`config.mk`:
```
export PLATFORM = asap7
export DESIGN_NAME = mips_ula_muldiv
export DESIGN_NICKNAME = d
export VERILOG_FILES = /design/src/rtl/mips_ula_muldiv.sv
export SDC_FILE = /design/constraint.sdc
export NUM_CORES = 1
export LEC_CHECK = 0
export BUFFER_PORTS_ARGS = -buffer_cell BUFx2_ASAP7_75t_R
export CORE_MARGIN = 1
export CORE_UTILIZATION = 39
export CORNER = WC
export CTS_BUF_LIST = BUFx8_ASAP7_75t_R BUFx16f_ASAP7_75t_R
export DETAILED_ROUTE_END_ITERATION = 8
export GPL_TIMING_DRIVEN = 0
export PLACE_DENSITY = 0.66
export SLEW_MARGIN = 20
export SYNTH_ARGS = -nofsm -noshare
export SYNTH_HDL_FRONTEND = slang
export SYNTH_SLANG_ARGS = --single-unit
```
`constraint.sdc`:
```
# times in ps, capacitances in fF
create_clock -name clk -period 820 [get_ports clk]
set_clock_uncertainty 20 [all_clocks]
set_input_delay 0 -clock clk [delete_from_list [all_inputs] [get_ports clk]]
set_output_delay 0 -clock clk [all_outputs]
set_load 5 [all_outputs]
```
`src/rtl/mips_ula_muldiv.sv`:
```
// Iterative multiply/divide unit beside the MIPS ALU. It owns HI/LO and
// retires one shift/add or shift/subtract step per clock.
module mips_ula_muldiv #(
    parameter int WSIZE = 32
) (
    input  logic             clk,
    input  logic             rst_n,
    input  logic             start,
    input  logic [3:0]       opcode,
    input  logic [WSIZE-1:0] A,
    input  logic [WSIZE-1:0] B,
    output logic             busy,
    output logic             done,
    output logic [WSIZE-1:0] R,
    output logic             Z,
    output logic             O,
    output logic [WSIZE-1:0] HI,
    output logic [WSIZE-1:0] LO
);
    localparam int CW = $clog2(WSIZE);

    typedef enum logic [1:0] {S_IDLE, S_CALC, S_FIX, S_DONE} state_t;

    state_t           r_state;
    logic [CW-1:0]    r_cnt;
    logic [WSIZE:0]   r_hi;        // product upper half + carry, or partial remainder
    logic [WSIZE-1:0] r_lo;        // multiplier, or dividend shifting into quotient
    logic [WSIZE-1:0] r_op;        // multiplicand or divisor magnitude
    logic             r_is_div;
    logic             r_neg_q;
    logic             r_neg_r;
    logic             r_err;

    logic             w_signed;
    logic             w_iter;
    logic             w_a_neg;
    logic             w_b_neg;
    logic [WSIZE-1:0] w_a_mag;
    logic [WSIZE-1:0] w_b_mag;
    logic             w_div_zero;
    logic             w_div_ovf;
    logic [WSIZE:0]   w_mul_sum;
    logic [WSIZE:0]   w_div_shift;
    logic [WSIZE+1:0] w_div_trial;
    logic [2*WSIZE-1:0] w_prod;
    logic [2*WSIZE-1:0] w_prod_fix;
    logic [WSIZE-1:0] w_quot;
    logic [WSIZE-1:0] w_rem;
    logic [WSIZE-1:0] w_move_val;

    assign w_signed   = ~opcode[0];
    assign w_iter     = (opcode[3:2] == 2'b00);
    assign w_a_neg    = w_signed & A[WSIZE-1];
    assign w_b_neg    = w_signed & B[WSIZE-1];
    assign w_a_mag    = w_a_neg ? (~A + 1'b1) : A;
    assign w_b_mag    = w_b_neg ? (~B + 1'b1) : B;
    assign w_div_zero = (B == '0);
    assign w_div_ovf  = w_signed && (A == {1'b1, {(WSIZE-1){1'b0}}}) && (B == '1);

    assign w_mul_sum   = r_hi + (r_lo[0] ? {1'b0, r_op} : '0);
    assign w_div_shift = {r_hi[WSIZE-1:0], r_lo[WSIZE-1]};
    assign w_div_trial = {1'b0, w_div_shift} - {2'b00, r_op};

    assign w_prod     = {r_hi[WSIZE-1:0], r_lo};
    assign w_prod_fix = r_neg_q ? (~w_prod + 1'b1) : w_prod;
    assign w_quot     = r_neg_q ? (~r_lo + 1'b1) : r_lo;
    assign w_rem      = r_neg_r ? (~r_hi[WSIZE-1:0] + 1'b1) : r_hi[WSIZE-1:0];

    always_comb begin
        w_move_val = A;
        case (opcode[1:0])
            2'b00:   w_move_val = HI;
            2'b01:   w_move_val = LO;
            default: w_move_val = A;
        endcase
    end

    always_ff @(posedge clk) begin
        if (!rst_n) begin
            r_state  <= S_IDLE;
            r_cnt    <= '0;
            r_hi     <= '0;
            r_lo     <= '0;
            r_op     <= '0;
            r_is_div <= 1'b0;
            r_neg_q  <= 1'b0;
            r_neg_r  <= 1'b0;
            r_err    <= 1'b0;
            busy     <= 1'b0;
            done     <= 1'b0;
            R        <= '0;
            Z        <= 1'b0;
            O        <= 1'b0;
            HI       <= '0;
            LO       <= '0;
        end else begin
            done <= 1'b0;
            case (r_state)
                S_IDLE, S_DONE: begin
                    r_state <= S_IDLE;
                    if (start && w_iter) begin
                        r_state  <= S_CALC;
                        busy     <= 1'b1;
                        r_cnt    <= CW'(WSIZE - 1);
                        r_is_div <= opcode[1];
                        r_neg_q  <= w_a_neg ^ w_b_neg;
                        r_neg_r  <= w_a_neg;
                        r_err    <= opcode[1] & (w_div_zero | w_div_ovf);
                        r_hi     <= '0;
                        r_lo     <= opcode[1] ? w_a_mag : w_b_mag;
                        r_op     <= opcode[1] ? w_b_mag : w_a_mag;
                    end else if (start) begin
                        r_state <= S_DONE;
                        done    <= 1'b1;
                        O       <= 1'b0;
                        if (opcode[3]) begin
                            R <= '0;
                            Z <= 1'b1;
                        end else begin
                            R <= w_move_val;
                            Z <= (w_move_val == '0);
                            if (opcode[1:0] == 2'b10) HI <= A;
                            if (opcode[1:0] == 2'b11) LO <= A;
                        end
                    end
                end
                S_CALC: begin
                    if (r_is_div) begin
                        // Restoring step: keep the subtraction only when it did not borrow.
                        if (!w_div_trial[WSIZE+1]) begin
                            r_hi <= w_div_trial[WSIZE:0];
                            r_lo <= {r_lo[WSIZE-2:0], 1'b1};
                        end else begin
                            r_hi <= w_div_shift;
                            r_lo <= {r_lo[WSIZE-2:0], 1'b0};
                        end
                    end else begin
                        r_hi <= {1'b0, w_mul_sum[WSIZE:1]};
                        r_lo <= {w_mul_sum[0], r_lo[WSIZE-1:1]};
                    end
                    r_cnt <= r_cnt - 1'b1;
                    if (r_cnt == '0) r_state <= S_FIX;
                end
                S_FIX: begin
                    r_state <= S_DONE;
                    busy    <= 1'b0;
                    done    <= 1'b1;
                    if (!r_is_div) begin
                        HI <= w_prod_fix[2*WSIZE-1:WSIZE];
                        LO <= w_prod_fix[WSIZE-1:0];
                        R  <= w_prod_fix[WSIZE-1:0];
                        Z  <= (w_prod_fix == '0);
                        O  <= 1'b0;
                    end else if (r_err) begin
                        R <= '0;
                        Z <= 1'b1;
                        O <= 1'b1;
                    end else begin
                        LO <= w_quot;
                        HI <= w_rem;
                        R  <= w_quot;
                        Z  <= (w_quot == '0);
                        O  <= 1'b0;
                    end
                end
                default: r_state <= S_IDLE;
            endcase
        end
    end
endmodule

```
`asap7_excerpts/config.mk`:
```
# Excerpt of asap7/config.mk
# The design's config.mk overrides what is set with ?=.
export DONT_USE_CELLS          = *x1p*_ASAP7* *xp*_ASAP7*
export DONT_USE_CELLS          += SDF* ICG*
export MIN_ROUTING_LAYER       ?= M2
export MIN_CLK_ROUTING_LAYER   ?= M4
export MAX_ROUTING_LAYER       ?= M7
```
`asap7_excerpts/tech.lef`:
```
# Excerpt of asap7/lef/asap7_tech_1x_201209.lef
LAYER M2
  TYPE ROUTING ;
  DIRECTION HORIZONTAL ;
  WIDTH 0.018 ;
  PITCH 0.045 0.036 ;
END M2
LAYER M3
  TYPE ROUTING ;
  DIRECTION VERTICAL ;
  PITCH 0.036 ;
  WIDTH 0.018 ;
END M3
LAYER M4
  TYPE ROUTING ;
  DIRECTION HORIZONTAL ;
  PITCH 0.048 ;
  WIDTH 0.024 ;
END M4
LAYER M5
  TYPE ROUTING ;
  DIRECTION VERTICAL ;
  PITCH 0.048 ;
  WIDTH 0.024 ;
END M5
LAYER M6
  TYPE ROUTING ;
  DIRECTION HORIZONTAL ;
  PITCH 0.064 ;
  WIDTH 0.032 ;
END M6
LAYER M7
  TYPE ROUTING ;
  DIRECTION VERTICAL ;
  PITCH 0.064 ;
  WIDTH 0.032 ;
  TYPE ROUTING ;
  DIRECTION VERTICAL ;
END M7
# Excerpt of asap7/lef/asap7sc7p5t_28_R_1x_220121a.lef
SITE asap7sc7p5t
  CLASS CORE ;
  SIZE 0.054 BY 0.270 ;
END asap7sc7p5t
```
`asap7_excerpts/setRC.tcl`:
```
# Excerpt of asap7/setRC.tcl
# Resistance in kohm and capacitance in fF, per um of wire. Final timing uses extracted values instead.
set_layer_rc -layer M2 -resistance 4.62311E-02 -capacitance 1.84542E-01
set_layer_rc -layer M3 -resistance 3.63251E-02 -capacitance 1.53955E-01
set_layer_rc -layer M4 -resistance 2.03083E-02 -capacitance 1.89434E-01
set_layer_rc -layer M5 -resistance 1.93005E-02 -capacitance 1.71593E-01
set_layer_rc -layer M6 -resistance 1.18619E-02 -capacitance 1.76146E-01
set_layer_rc -layer M7 -resistance 1.25311E-02 -capacitance 1.47030E-01
set_wire_rc -signal -resistance 3.23151E-02 -capacitance 1.73323E-01
set_wire_rc -clock -resistance 5.13971E-02 -capacitance 1.44549E-01
```
`asap7_excerpts/cells.lib`:
```
/* Parts of the Liberty data used for synthesis and timing (excerpt, values as in the source). It
   holds, for a selection of cell families, the type with the most instances after synthesis of the
   first run. It also covers part of the worst setup path after layout of the first run. Delay
   tables are given for some arcs of that path, cut to the rows and columns near its slews and
   loads. Of an arc's conditions, only those that set its delay on the path are kept. Further tables
   are examples, with their first few index points only. Units and nominal conditions, the same in
   each file, are given once. Everything else is left out. */
/* asap7/lib/NLDM/asap7sc7p5t_AO_RVT_SS_nldm_211120.lib.gz */
library (asap7sc7p5t_AO_RVT_SS_nldm_211120) {
  delay_model : table_lookup;
  capacitive_load_unit (1,ff);
  leakage_power_unit : "1pW";
  time_unit : "1ps";
  voltage_unit : "1V";
  nom_temperature : 100;
  nom_voltage : 0.63;
  operating_conditions (PVT_0P63V_100C) {
    process : 1;
    temperature : 100;
    voltage : 0.63;
  }
  power_lut_template (power_template_7x7_x1) {
    variable_1 : input_transition_time;
    variable_2 : total_output_net_capacitance;
  }
  cell (AO21x1_ASAP7_75t_R) {
    area : 0.08748;
    leakage_power () {
      value : 1595.57;
    }
    pin (Y) {
      direction : output;
      function : "(A1 * A2) + (B)";
      max_capacitance : 46.08;
      internal_power () {
        related_pin : "B";
        when : "(!A1 * !A2)";
        rise_power (power_template_7x7_x1) {
          index_1 ("5, 10");
          index_2 ("0.72, 1.44");
          values ( \
            "0.0825674, 0.085276", \
            "0.0801757, 0.0829891" \
          );
        }
      }
    }
    pin (A1) {
      direction : input;
      capacitance : 0.514506;
    }
    pin (A2) {
      direction : input;
      capacitance : 0.528252;
    }
    pin (B) {
      direction : input;
      capacitance : 0.529141;
    }
  }
}
/* asap7/lib/NLDM/asap7sc7p5t_INVBUF_RVT_SS_nldm_220122.lib.gz */
library (asap7sc7p5t_INVBUF_RVT_SS_nldm_211120) {
  lu_table_template (delay_template_7x7_x1) {
    variable_1 : input_net_transition;
    variable_2 : total_output_net_capacitance;
  }
  cell (BUFx2_ASAP7_75t_R) {
    area : 0.0729;
    leakage_power () {
      value : 1885.9;
    }
    pin (Y) {
      direction : output;
      function : "A";
      max_capacitance : 92.16;
      timing () {
        related_pin : "A";
        timing_sense : positive_unate;
        timing_type : combinational;
        cell_fall (delay_template_7x7_x1) {
          index_1 ("20, 40");
          index_2 ("2.88, 5.76, 11.52, 23.04");
          values ( \
            "37.607, 45.5072, 60.0092, 88.1342", \
            "44.6455, 52.5143, 66.8659, 94.9252" \
          );
        }
      }
    }
    pin (A) {
      direction : input;
      capacitance : 0.5065;
    }
  }
}
/* asap7/lib/NLDM/asap7sc7p5t_OA_RVT_SS_nldm_211120.lib.gz */
library (asap7sc7p5t_OA_RVT_SS_nldm_211120) {
  lu_table_template (delay_template_7x7_x1) {
    variable_1 : input_net_transition;
    variable_2 : total_output_net_capacitance;
  }
  cell (OA211x2_ASAP7_75t_R) {
    area : 0.11664;
    leakage_power () {
      value : 2244.72;
    }
    pin (Y) {
      direction : output;
      function : "(A1 * B * C) + (A2 * B * C)";
      max_capacitance : 92.16;
      timing () {
        related_pin : "C";
        timing_sense : positive_unate;
        timing_type : combinational;
        when : "(A1 * A2 * B)";
        cell_fall (delay_template_7x7_x1) {
          index_1 ("40, 80, 160");
          index_2 ("1.44, 2.88");
          values ( \
            "67.6786, 73.9354", \
            "82.7357, 88.9136", \
            "109.168, 115.834" \
          );
        }
      }
    }
    pin (A1) {
      direction : input;
      capacitance : 0.452518;
    }
    pin (A2) {
      direction : input;
      capacitance : 0.481403;
    }
    pin (B) {
      direction : input;
      capacitance : 0.364942;
    }
    pin (C) {
      direction : input;
      capacitance : 0.375156;
    }
  }
}
/* asap7/lib/NLDM/asap7sc7p5t_SEQ_RVT_SS_nldm_220123.lib */
library (asap7sc7p5t_SEQ_RVT_SS_nldm_220123) {
  lu_table_template (delay_template_7x7) {
    variable_1 : input_net_transition;
    variable_2 : total_output_net_capacitance;
  }
  cell (DFFHQNx1_ASAP7_75t_R) {
    area : 0.2916;
    pin (QN) {
      direction : output;
      function : "IQN";
      max_capacitance : 46.08;
      timing () {
        related_pin : "CLK";
        timing_sense : non_unate;
        timing_type : rising_edge;
        cell_rise (delay_template_7x7) {
          index_1 ("20, 40");
          index_2 ("0.72, 1.44, 2.88");
          values ( \
            "74.3807, 82.0118, 94.5251", \
            "81.1795, 88.81, 101.323" \
          );
        }
      }
    }
    pin (CLK) {
      direction : input;
      capacitance : 0.446638;
    }
    pin (D) {
      direction : input;
      capacitance : 0.524726;
    }
    ff (IQN,IQNN) {
      clocked_on : "CLK";
      next_state : "!D";
    }
  }
}
/* asap7/lib/NLDM/asap7sc7p5t_SIMPLE_RVT_SS_nldm_211120.lib.gz */
library (asap7sc7p5t_SIMPLE_RVT_SS_nldm_211120) {
  lu_table_template (delay_template_7x7_x1) {
    variable_1 : input_net_transition;
    variable_2 : total_output_net_capacitance;
  }
  cell (OR4x1_ASAP7_75t_R) {
    area : 0.10206;
    pin (Y) {
      direction : output;
      function : "(A) + (B) + (C) + (D)";
      max_capacitance : 46.08;
      timing () {
        related_pin : "B";
        timing_sense : positive_unate;
        timing_type : combinational;
        cell_fall (delay_template_7x7_x1) {
          index_1 ("20, 40");
          index_2 ("0.72, 1.44, 2.88, 5.76");
          values ( \
            "56.2461, 62.5703, 72.6589, 89.3761", \
            "60.2463, 66.5584, 76.6712, 93.4106" \
          );
        }
      }
    }
    pin (A) {
      direction : input;
      capacitance : 0.553988;
    }
    pin (B) {
      direction : input;
      capacitance : 0.50988;
    }
    pin (C) {
      direction : input;
      capacitance : 0.505853;
    }
    pin (D) {
      direction : input;
      capacitance : 0.524946;
    }
  }
}
```
# ---- Word-level counts from Yosys, hierarchy flattened
# Cells that the tools add are included.
dict set report word_totals {
  ff_bits 208
  in_bits 71
  out_inout_bits 100
  word_cells 130
}
dict set report classes {
  n_addsub 8
  eq_ne 16
  muxes 59
  bitwise 11
  n_reduce_logical 20
}
# op n
set ops {}
lappend ops {{$mux 32} 26}
lappend ops {{$pmux 32 s2} 5}
lappend ops {{$add 32x1->32 const B} 4}
lappend ops {{$not 32->32} 4}
lappend ops {{$mux 33} 3}
lappend ops {{$logic_not 32->1} 3}
lappend ops {{$pmux 33 s2} 1}
lappend ops {{$add 64x1->64 const B} 1}
lappend ops {{$eq 32x32->1 const B} 2}
lappend ops {{$logic_not 64->1} 1}
lappend ops {{$mux 64} 1}
lappend ops {{$not 64->64} 1}
lappend ops {{$sub 33x32->34} 1}
lappend ops {{$add 33x32->33} 1}
lappend ops {{$ne 2x2->1 const B} 7}
lappend ops {{$mux 1} 13}
lappend ops {{$reduce_and 6->1} 2}
lappend ops {{$pmux 5 s2} 1}
lappend ops {{$eq 2x2->1 const B} 4}
lappend ops {{$pmux 1 s2} 4}
lappend ops {{$logic_not 2->1} 3}
lappend ops {{$mux 2} 3}
lappend ops {{$pmux 2 s3} 1}
lappend ops {{$reduce_and 2->1} 3}
lappend ops {{13 further kinds} 19}

# ---- Logic depth before layout (Yosys ltp)
# Gate-level depths: netlist of the first run.
dict set report depth {
  word_depth 7
  depth_mapped 18
  depth_no_buf 13
}

# ---- Worst setup path before layout of the first run
# Ideal clock, no wire load.
dict set report synth_timing {
  path_kind {register to register}
  startpoint {register r_lo[0]}
  endpoint {register r_hi[21]}
  setup_ps 27.6
  t_arrival_ps 870.2
  required_ps 772.4
  setup_slack_ps -97.8
  path_stages_with_launch 19
  n_path_buf 6
  period_less_slack_ps 917.8
  cell_sequence {DFFHQNx1 BUFx3 BUFx2 BUFx2 BUFx2 BUFx2 OR3x1 FAx1 AND4x1 AO21x1 OA211x2 OA21x2 AO221x1 AO21x1 AO21x1 XNOR2x2 NAND2x1 AO32x1 BUFx2}
}
dict set report synth_via {
  elab_chain_len 4
}
# element line
set synth_lines {}
lappend synth_lines {{start: declaration} 27} ;# logic [WSIZE-1:0] r_lo;
lappend synth_lines {{start signal: assignment} 110} ;# r_lo <= opcode[1] ? w_a_mag : w_b_mag;
lappend synth_lines {{start signal: assignment} 132} ;# r_lo <= {r_lo[WSIZE-2:0], 1'b1};
lappend synth_lines {{start signal: assignment} 135} ;# r_lo <= {r_lo[WSIZE-2:0], 1'b0};
lappend synth_lines {{$mux 32} 60} ;# assign w_mul_sum = r_hi + (r_lo[0] ? {1'b0, r_op} : '0);
lappend synth_lines {{$add 33x32->33} 60}
lappend synth_lines {{$mux 33} 128} ;# if (r_is_div) begin
lappend synth_lines {{$pmux 33 s2} 98} ;# case (r_state)
lappend synth_lines {{end signal: assignment} 131} ;# r_hi <= w_div_trial[WSIZE:0];
lappend synth_lines {{end signal: assignment} 134} ;# r_hi <= w_div_shift;
lappend synth_lines {{end signal: assignment} 138} ;# r_hi <= {1'b0, w_mul_sum[WSIZE:1]};
lappend synth_lines {{end: declaration} 26} ;# logic [WSIZE:0] r_hi;
# Every way passes these cells.
# A chain may end at the register's enable or synchronous reset.

# ---- Worst setup path in the final report of the first run
dict set report layout_timing {
  startpoint {register r_hi[3]}
  endpoint {register r_hi[29]}
}
dict set report layout_via {
  elab_chain_len 4
  elab_cells_between_ends 5
  classes_between {add/sub (2); mux (3)}
}
# element line
set layout_lines {}
lappend layout_lines {{$sub 33x32->34} 62} ;# assign w_div_trial = {1'b0, w_div_shift} - {2'b00, r_op};
lappend layout_lines {{$mux 33} 130} ;# if (!w_div_trial[WSIZE+1]) begin
lappend layout_lines {{$mux 33 *} 128}
lappend layout_lines {{$pmux 33 s2 *} 98}
# Every way passes the cells marked *; elsewhere a longest branch is shown, timed or not.

# ---- Use of the excerpt's cells after synthesis of the first run
# cell_type n area_um2
set synth_cell_usage {}
lappend synth_cell_usage {BUFx2 351 25.588}
lappend synth_cell_usage {AO21x1 323 28.256}
lappend synth_cell_usage {OA211x2 211 24.611}
lappend synth_cell_usage {DFFHQNx1 208 60.653}
lappend synth_cell_usage {OR4x1 28 2.858}
lappend synth_cell_usage {{types not in the excerpt (37)} 1730 181.827}
lappend synth_cell_usage {{all cells} 2851 323.793}

# ---- Worst setup path after layout of the first run, arc by arc
# Loads are pin plus wire capacitance. Wire resistance can move a delay away from a plain table lookup.
dict set report layout_launch {
  path_kind {register to register}
  launch_clk_at_ps 122.1
}
# cell_type pins edge_in_out input_wire_delay_ps in_slew_ps load_cap_fF cell_delay_ps
set layout_arcs {}
lappend layout_arcs {DFFHQNx1 {CLK -> QN} {rise -> rise} 0.0 25.0 1.80 86.7}
lappend layout_arcs {BUFx2 {A -> Y} {rise -> rise} 0.1 44.2 5.15 50.5}
lappend layout_arcs {INVx1 {A -> Y} {rise -> fall} 0.4 44.0 7.07 52.8}
lappend layout_arcs {OA211x2 {C -> Y} {fall -> fall} 2.0 81.0 1.89 85.0}
lappend layout_arcs {AOI211x1 {B -> Y} {fall -> rise} 0.1 27.0 0.73 24.2}
lappend layout_arcs {OR2x2 {B -> Y} {rise -> rise} 0.1 31.5 4.64 45.6}
lappend layout_arcs {AOI21x1 {A1 -> Y} {rise -> fall} 1.2 41.1 1.49 25.8}
lappend layout_arcs {OA211x2 {A2 -> Y} {fall -> fall} 0.2 27.8 2.50 59.0}
lappend layout_arcs {OR4x1 {B -> Y} {fall -> fall} 0.6 30.1 2.75 73.5}
lappend layout_arcs {AO21x1 {A1 -> Y} {fall -> fall} 0.5 44.0 1.24 44.2}
lappend layout_arcs {BUFx2 {A -> Y} {fall -> fall} 0.1 22.1 9.18 52.9}
lappend layout_arcs {BUFx3 {A -> Y} {fall -> fall} 4.3 58.4 10.22 57.8}
lappend layout_arcs {OR3x1 {C -> Y} {fall -> fall} 2.9 45.9 0.60 49.9}
lappend layout_arcs {AND3x1 {C -> Y} {fall -> fall} 0.0 18.6 1.05 28.9}
lappend layout_arcs {OAI22x1 {B1 -> Y} {fall -> rise} 0.1 16.1 0.73 20.5}
dict set report layout_path_end {
  t_arrival_ps 892.0
  required_ps 892.8
  setup_slack_ps 0.8
}

==> impl_results.md, run 1 <==
* Run status: finished, final reports clean
* Vias per cell at between 8 and 9
* Synth warnings at 1
* Core ar. at approximately 820 um2
* Area grow syn2layout at 13.4%
* P_leak at 5140 nW
* CTS H-tree depth at 1
* CP endpoint kind: flop
* Num ports at around 170
* All-layer global routing usage at 0.143
* Seq cells post-synth at between 200 and 250
* Layout Nets at approximately 3300
* RD Place Congestion at ~0.65
* TNS Setup at 0 ps
* Largest net degree at the start of global routing at 29
* DRC Markers at 0
* Slew @ Worst Pin at roughly 160 ps
* Vias at just over 30000
* Root Driver: BUFx8
* Hold Crit Class: in -> reg
* Row count at 106
* Port bufs at 164
* Post-synthesis sequential area ratio at 0.187
* CTS Sinks at 208
* GRT Residual Overflow at 0
* Max Cap Viol at 0
* HPWL after detailed placement at around 9400 um
* CTS tree: done
* Die Y at ~31 um
* Max Freq at ~1200 MHz
* Leading cell type in the layout, fill and taps excluded: BUFx2
* Synthesized area per cell at approximately 0.11 um2
* PnR worst setup slack at 0.814 ps
* Startpoint class of the critical path: flop
* Setup CP Type: reg -> reg
* DRT Pass-1 Iters at 5
* Vias in the first global route at between 20000 and 25000
* Synth Flop Type: DFFHQNx1
* Post-DRT Antenna Nets at 0
* Skew-Pair Late Insertion Delay at around 120 ps
* Initial Util at 0.393
* Hold Vio Cnt, Final at 0
* First-pass GRT wire length at ~16000 um
* GRT busiest layer: M2
* Placement Cell Area at approximately 340 um2
* Tot Pwr at 1.17 mW
* DRT iter0 DRCs at between 700 and 800
* Worst Path Max Fanout at 10
* Slew Limit Fails at 0
* Gate Count Post-Synth at approximately 2900
* Clock buffer depth at 3
* Multi-input combinational cell area at around 230 um2
* Routed wire length at approximately 12000 um
* Tcrit/Tclk final at 0.999
* GR Util M3 at 0.280
* Rel. slew slack at 0.496
* Wirelength per Cell at between 3 and 4 um
* Commonest non-fill, non-tap cells in the layout: BUFx2 (716), AO21x1 (322), OA211x2 (211)
* Critical Path RT at around 890 ps
* Async SR Flop Fraction at 0
* M4 GRT Util at 0.0547
* Syn nets at just under 3000
* Synth Cell Area at 324 um2
* Post-route cell area at roughly 370 um2
* Die ar. at about 950 um2
* Dpl ws at -107 ps
* Die width at ~31 um
* Sequential Area at about 61 um2
* Maximum vdd drop at ~1500 uV
* N_diodes at 0
* Period minus WS final at between 800 and 900 ps
* M2 Usage GRT at 0.341
* Synth cell types at between 40 and 50
* Share of cells above drive strength 1 at 0.513
* P per Cell Area at approximately 3200 nW/um2
* WP data arrival at 892 ps
* Final Setup Violations at 0
* Clk pin slew, worst setup/hold paths at 25 ps
* CTS Buf Count at 15
* Fillers at roughly 4500
through the flow:
stage	util	std cells	hold WS (ps)
2_1_floorplan	-	2851	22.1
3_3_place_gp	0.418	3281	68.3
3_5_place_dp	0.418	3281	67.3
4_1_cts	0.444	3516	0.251
5_1_grt	0.446	3528	3.99
6_report	0.446	3528	6.16
flip-flops by register name, summed over array words and instances (netlist names):
register and cells:
r_state 2, Z 1, done 1, HI 32, r_lo 32, busy 1, r_err 1, R 32
O 1, LO 32, r_is_div 1, r_neg_q 1, r_op 32, r_cnt 5, r_hi 33, r_neg_r 1
final cells by class:
type / count / area share
sequential: 208 / 0.165
tap: 266 / 0.0211
clock buffer: 19 / 0.0142
clock inverter: 6 / 0.00111
multi-input combinational: 2080 / 0.623
buffer: 358 / 0.0735
inverter: 202 / 0.0242
timing repair buffer: 389 / 0.0774
repair_timing:
item,in CTS,in global routing
pin swaps,10,9
setup endpoints to repair,22,24
setup buffers,22,13
endpoints found under the hold margin,107,0
gates resized for setup,19,24
hold buffers,190,0
layer usage:
layer  wire [um]  share of wire
M2          4240           0.36
M3          5420           0.46
M4          1910           0.16
M5           303          0.025
M6             5        0.00042
M7             0              0
final timing paths:
| path | from | endpoint | slack [ps] | cells after the start |
|---|---|---|---|---|
| max | r_hi[3] | r_hi[29] | 0.8 | 14 |
| min | A[6] | r_op[6] | 6 | 5 |
| max reg2reg | r_hi[3] | r_hi[29] | 0.8 | 14 |
| min reg2reg | r_cnt[4] | r_state[0] | 93 | 3 |
cell usage after synthesis (all sizes together), types with 12 or more instances:
master / count / area share
AND4: 57 / 0.018
OR2: 52 / 0.014
DFFHQN: 208 / 0.19
OAI22: 12 / 0.0054
AO32: 29 / 0.010
OR4: 28 / 0.0088
AO221: 70 / 0.032
XNOR2: 206 / 0.10
MAJ: 51 / 0.021
NAND2: 182 / 0.049
AOI211: 30 / 0.016
NOR2: 93 / 0.025
OA21: 93 / 0.029
AOI21: 46 / 0.017
OR5: 14 / 0.0050
OA211: 211 / 0.076
AND2: 195 / 0.053
OR3: 97 / 0.026
AO21: 323 / 0.087
AND5: 21 / 0.0076
XOR2: 47 / 0.023
INV: 202 / 0.027
BUF: 361 / 0.082
AND3: 127 / 0.034
OAI21: 45 / 0.016
worst max-delay path, stage by stage (launching register included):
cell,delay (ps)
DFFHQNx1,87
BUFx2,50
INVx1,53
OA211x2,85
AOI211x1,24
OR2x2,46
AOI21x1,26
OA211x2,59
OR4x1,74
AO21x1,44
BUFx2,53
BUFx3,58
OR3x1,50
AND3x1,29
OAI22x1,20
power breakdown:
| group | switching (mW) | leakage, nW | internal (mW) | total [mW] |
|---|---|---|---|---|
| registers | 0.0226 | 559 | 0.289 | 0.313 |
| logic | 0.349 | 4460 | 0.305 | 0.658 |
| clock network | 0.0927 | 117 | 0.106 | 0.199 |
| total | 0.464 | 5140 | 0.700 | 1.17 |
cell families after synthesis:
| family | Yosys count | share of synthesized area |
|---|---|---|
| AO/OA/AOI/OAI | 903 | 0.313 |
| XOR/XNOR | 253 | 0.125 |
| adder cells (fa/ha/maj) | 53 | 0.0219 |
| buffers and inverters | 563 | 0.109 |
| flip-flops | 208 | 0.187 |
| AND/OR/NAND/NOR | 871 | 0.243 |
(Power assumes the default switching activity.)
==> inputs of run 2 (changes only) <==
- PLACE_DENSITY: 0.66 -> 0.64
- clock period: 820 -> 890 ps (I/O delays scaled with it)
==> impl_results.md, run 2 (same netlist as run 1, synthesis figures left out) <==
* Run status: finished, final reports clean
* Worst hold slack at between 1 and 1.5 ps
* Worst r2r dst: Z
* DRC Markers at 0
* Period minus WS final at around 890 ps
* Final Setup Violations at 0
* Finished Core Util at 0.439
* Tcrit/Tclk final at 0.997
* R2r setup slk at roughly 3 ps
* Num ports at roughly 170
* Critical Path RT at a little under 1000 ps
* Vias in the first global route at 24600
* Post-route cell area at ~360 um2
* Worst Path Max Fanout at 8
* CTS tree: done
* Die ar. at ~950 um2
* Tot Pwr at 1.06 mW
* Max Freq at about 1100 MHz
* Clk pin slew, worst setup/hold paths at 23 ps
* HPWL after detailed placement at ~9500 um
* RSZ-0062 raised after global routing: yes
* P_leak at ~5000 nW
* N_diodes at 0
* Share of cells above drive strength 1 at 0.499
* Layout Nets at between 3000 and 4000
* CP endpoint kind: flop
* Largest net degree at the start of global routing at 38
* Leading cell type in the layout, fill and taps excluded: BUFx2
* Port bufs at about 160
* Die width at about 30 um
* Top reg by flops: r_hi
* Routed wire length at about 12000 um
* Setup crit start: r_hi[3]
* CTS Sinks at between 200 and 250
* Rel. slew slack at 0.434
* Area grow syn2layout at 11.6%
* Core ar. at 824 um2
* Root Driver: BUFx8
* Vias at between 30000 and 40000
* TNS Setup at 0 ps
* CTS Buf Count at 15
* Hold Crit Class: in -> reg
* Vias per cell at 8.67
* Hold Vio Cnt, Final at 0
* CP endpoint: Z
* Post-DRT Antenna Nets at 0
* Initial Util at 0.393
* Skew-Pair Late Insertion Delay at about 130 ps
* DRT Pass-1 Iters at 5
* Number of flip-flops in the largest register at 33
* WP data arrival at 962 ps
* Row count at between 100 and 150
* Placement Cell Area at around 340 um2
* Commonest non-fill, non-tap cells in the layout: BUFx2 (680), AO21x1 (323), OA211x2 (211)
* All-layer global routing usage at 0.143
* Clock buffer depth at 3
* Die Y at between 30 and 40 um
* Slew Limit Fails at 0
* Max Cap Viol at 0
* CTS H-tree depth at 1
* Wirelength per Cell at 3.42 um
* Maximum vdd drop at between 1000 and 1500 uV
* First-pass GRT wire length at between 15000 and 20000 um
* Setup CP Type: reg -> reg
* Reg2Reg Depth at 11
* R2R Path Start: r_hi[3]
* DRT iter0 DRCs at ~840
* Startpoint class of the critical path: flop
* P per Cell Area at around 2900 nW/um2
* Slew @ Worst Pin at roughly 180 ps
* RD Place Congestion at 0.654
* GRT Residual Overflow at 0
## run 2: cell types whose count changed in the layout (fill, tap and decap cells not counted), sizes merged
cell	change
BUF	-56
INV	+1
## run 2: per-stage QoR
stage               std cells  setup slack [ps]
floorplan                2851              5.15
global placement         3281              -134
detailed placement       3281              -135
CTS                      3468              1.02
global route             3473             -3.90
finish                   3473              2.96
## run 2: power breakdown
part	switching, mW	internal (mW)	total, mW	leakage [nW]
clock network	0.0847	0.0887	0.173	106
logic	0.319	0.271	0.594	4360
registers	0.0215	0.267	0.289	559
## run 2: what timing repair did
| item | CTS | global route |
|---|---|---|
| hold endpoints to repair | 101 | 0 |
| hold buffers | 164 | 0 |
| resized for setup | 3 | 4 |
| setup buffers | 2 | 5 |
| pin swaps | 1 | 0 |
| setup endpoints to repair | 13 | 2 |
## run 2: metal layers
| layer | wire [um] | track usage |
|---|---|---|
| M2 | 4330 | 0.348 |
| M3 | 5460 | 0.280 |
| M4 | 1800 | 0.0460 |
| M5 | 282 | 0.0206 |
| M6 | 9 | 0 |
| M7 | 2 | 0 |
## run 2: cell type report
type,count,area (um2)
buffer,358,26.3
clock buffer,17,4.72
clock inverter,7,0.394
fill,4440,462
inverter,202,8.85
multi-input combinational,2080,228
sequential,208,60.7
tap,266,7.76
timing repair buffer,335,24.4
## run 2: worst min path at each step
stage | cells past startpoint | end | from | slack, ps
2_1_floorplan | 3 | r_state[0] | start | 22
3_3_place_gp | 4 | r_state[0] | start | 69
3_5_place_dp | 4 | r_state[0] | start | 68
4_1_cts | 5 | LO[8] | A[8] | 0.09
5_1_grt | 5 | r_state[1] | opcode[2] | 2
6_report | 5 | r_state[1] | opcode[2] | 1
## run 2: critical path, stage by stage (launching register included)
cell and delay [ps]:
DFFHQNx1 119, AND4x2 90, AND5x1 87, AND5x1 82, AND4x1 64, AO21x1 37, XNOR2x2 58, OR4x1 61
OR4x1 60, OR5x1 74, OR5x1 82, AOI211x1 25
==> inputs of run 3 (changes only) <==
- GPL_TIMING_DRIVEN: 0 -> default
- clock period: 890 -> 1040 ps (I/O delays scaled with it)
==> impl_results.md, run 3 (same netlist as run 1, synthesis figures left out) <==
* Tot Pwr at ~900 uW
* Post-CTS sizing at 0
* GR Util M3 at 0.241
* Critical Path RT at about 1100 ps
* Slew Limit Fails at 0
* Commonest non-fill, non-tap cells in the layout: BUFx2 (387), AO21x1 (322), OA211x2 (211)
* Clock buffer depth at 3
* DRC Markers at 0
* Worst Path Max Fanout at 14
* Max Freq at ~1100 MHz
* N_diodes at 0
* TNS Setup at 0 ps
* CP endpoint kind: flop
* CTS tree: done
* Share of cells above drive strength 1 at 0.454
* Vias in the first global route at ~24000
* Number of flip-flops in the largest register at 33
* Share of power burned in registers at 0.289
* RSZ-0062 raised after global routing: no
* Vias per cell at roughly 8.9
* Final Setup Violations at 0
* M3 wire len at between 4000 and 5000 um
* Root Driver: BUFx8
* P_leak at ~4700 nW
* Num ports at about 170
* Routed wire length at 10500 um
* # Post-CTS Setup Buffers at 0
* Clock Power Share at 0.195
* Worst r2r dst: Z
* CTS Buf Count at 16
* GRT Residual Overflow at 0
* Post-DRT Antenna Nets at 0
* Largest net degree at the start of global routing at 88
* Psw at approximately 350 uW
* Port bufs at between 150 and 200
* Layout Nets at 2996
* Setup CP Type: reg -> reg
* CTS H-tree depth at 1
* Rel. slew slack at 0.280
* P per Cell Area at approximately 2600 nW/um2
* Hold Vio Cnt, Final at 0
* Die width at 30.8 um
* Reg2Reg Depth at 11
* WP data arrival at just under 1000 ps
* M4 GRT Util at 0.0464
* R2R Path Start: r_hi[4]
* First-pass GRT wire length at about 15000 um
* CTS Sinks at ~210
* Clk pin slew, worst setup/hold paths at ~21 ps
* Slew @ Worst Pin at between 200 and 250 ps
* Top reg by flops: r_hi
* Comb pwr share at 0.516
* Cells after DPL at 2982
* Die ar. at 949 um2
* Hold Crit Depth at 5
* Skew-Pair Late Insertion Delay at between 100 and 150 ps
* Area grow syn2layout at 6.52%
* Vias at roughly 29000
* M4 Routed Length at between 1500 and 2000 um
* Non-filler instance count after layout at between 3000 and 4000
* Tcrit/Tclk final at 0.854
* Leading cell type in the layout, fill and taps excluded: BUFx2
* Run status: finished, final reports clean
* Pint at roughly 540 uW
* All-layer global routing usage at 0.125
* Switching Fraction at 0.393
* M2 Usage GRT at 0.306
* Hold EP: r_op[29]
* Core ar. at around 820 um2
* DRT Pass-1 Iters at 4
* Maximum vdd drop at 1210 uV
* GRT busiest layer: M2
* Hold buffer count at cts at about 180
* HPWL after detailed placement at roughly 7700 um
* RD Place Congestion at around 0.66
* Hold Crit Class: in -> reg
* Routed M2 length at roughly 3800 um
* Row count at approximately 110
* Wirelength per Cell at 3.27 um
* Hold path start: B[29]
* Startpoint class of the critical path: flop
* DRT iter0 DRCs at slightly above 700
* Die Y at approximately 31 um
* Initial Util at 0.393
* Max Cap Viol at 0
* Period minus WS final at between 800 and 900 ps
* R2r setup slk at ~150 ps
run 3: changes by cell type in the layout (fill, tap and decap cells not counted), sizes merged:
cell	delta
BUF	-274
CKINVDC	+2
INV	-2
run 3: routing by layer:
layer,vias to the layer above,part of all wire
M1,10100,-
M2,15600,0.37
M3,2671,0.46
M4,182,0.16
M5,0,0.018
M6,0,0
M7,-,0
run 3: how the worst max path moves through the flow:
| stage | end | slack (ps) | startpoint | cells after the start |
|---|---|---|---|---|
| after floorplan | r_hi[21] | 122 | r_lo[0] | 18 |
| after global placement | r_hi[31] | 169 | r_lo[0] | 12 |
| after detailed placement | r_hi[31] | 160 | r_lo[0] | 12 |
| after CTS | r_hi[31] | 160 | r_lo[0] | 12 |
| after global routing | Z | 141 | r_hi[4] | 11 |
| final | Z | 152 | r_hi[4] | 11 |
run 3: cell type report:
class	instances	area, um2
fillers	4017	479
multi-input cells	2080	228
flip-flops and latches	208	60.8
repair buffers	415	32.7
inverters	202	8.92
well taps	266	7.76
clock buffers	21	5.86
clock inverters	7	1.06
run 3: metrics by stage:
stage                     hold WS, ps  setup WS (ps)  cell area, um2  utilization
after floorplan                  22.1            122             324            -
after global routing             5.17            141             345        0.419
final                            3.25            152             345        0.419
after global placement           62.2            169             322        0.391
after CTS                       0.351            160             342        0.416
after detailed placement         66.5            160             323        0.392
run 3: power by group through the flow:
stage               clock network, mW  registers (mW)  logic [mW]
floorplan                           0           0.249       0.392
global placement                    0           0.263       0.432
detailed placement                  0           0.263       0.435
CTS                             0.173           0.257       0.447
global route                    0.179           0.259       0.473
finish                          0.173           0.257       0.460
run 3: critical path, cell delays in order (launching register included):
cell and delay (ps):
DFFHQNx1 155, AND3x1 76, AND5x1 75, AND5x1 81, AND4x1 65, AO21x1 39
XNOR2x2 56, OR4x1 59, OR4x1 57, OR5x1 74, OR5x1 78, AOI211x1 24
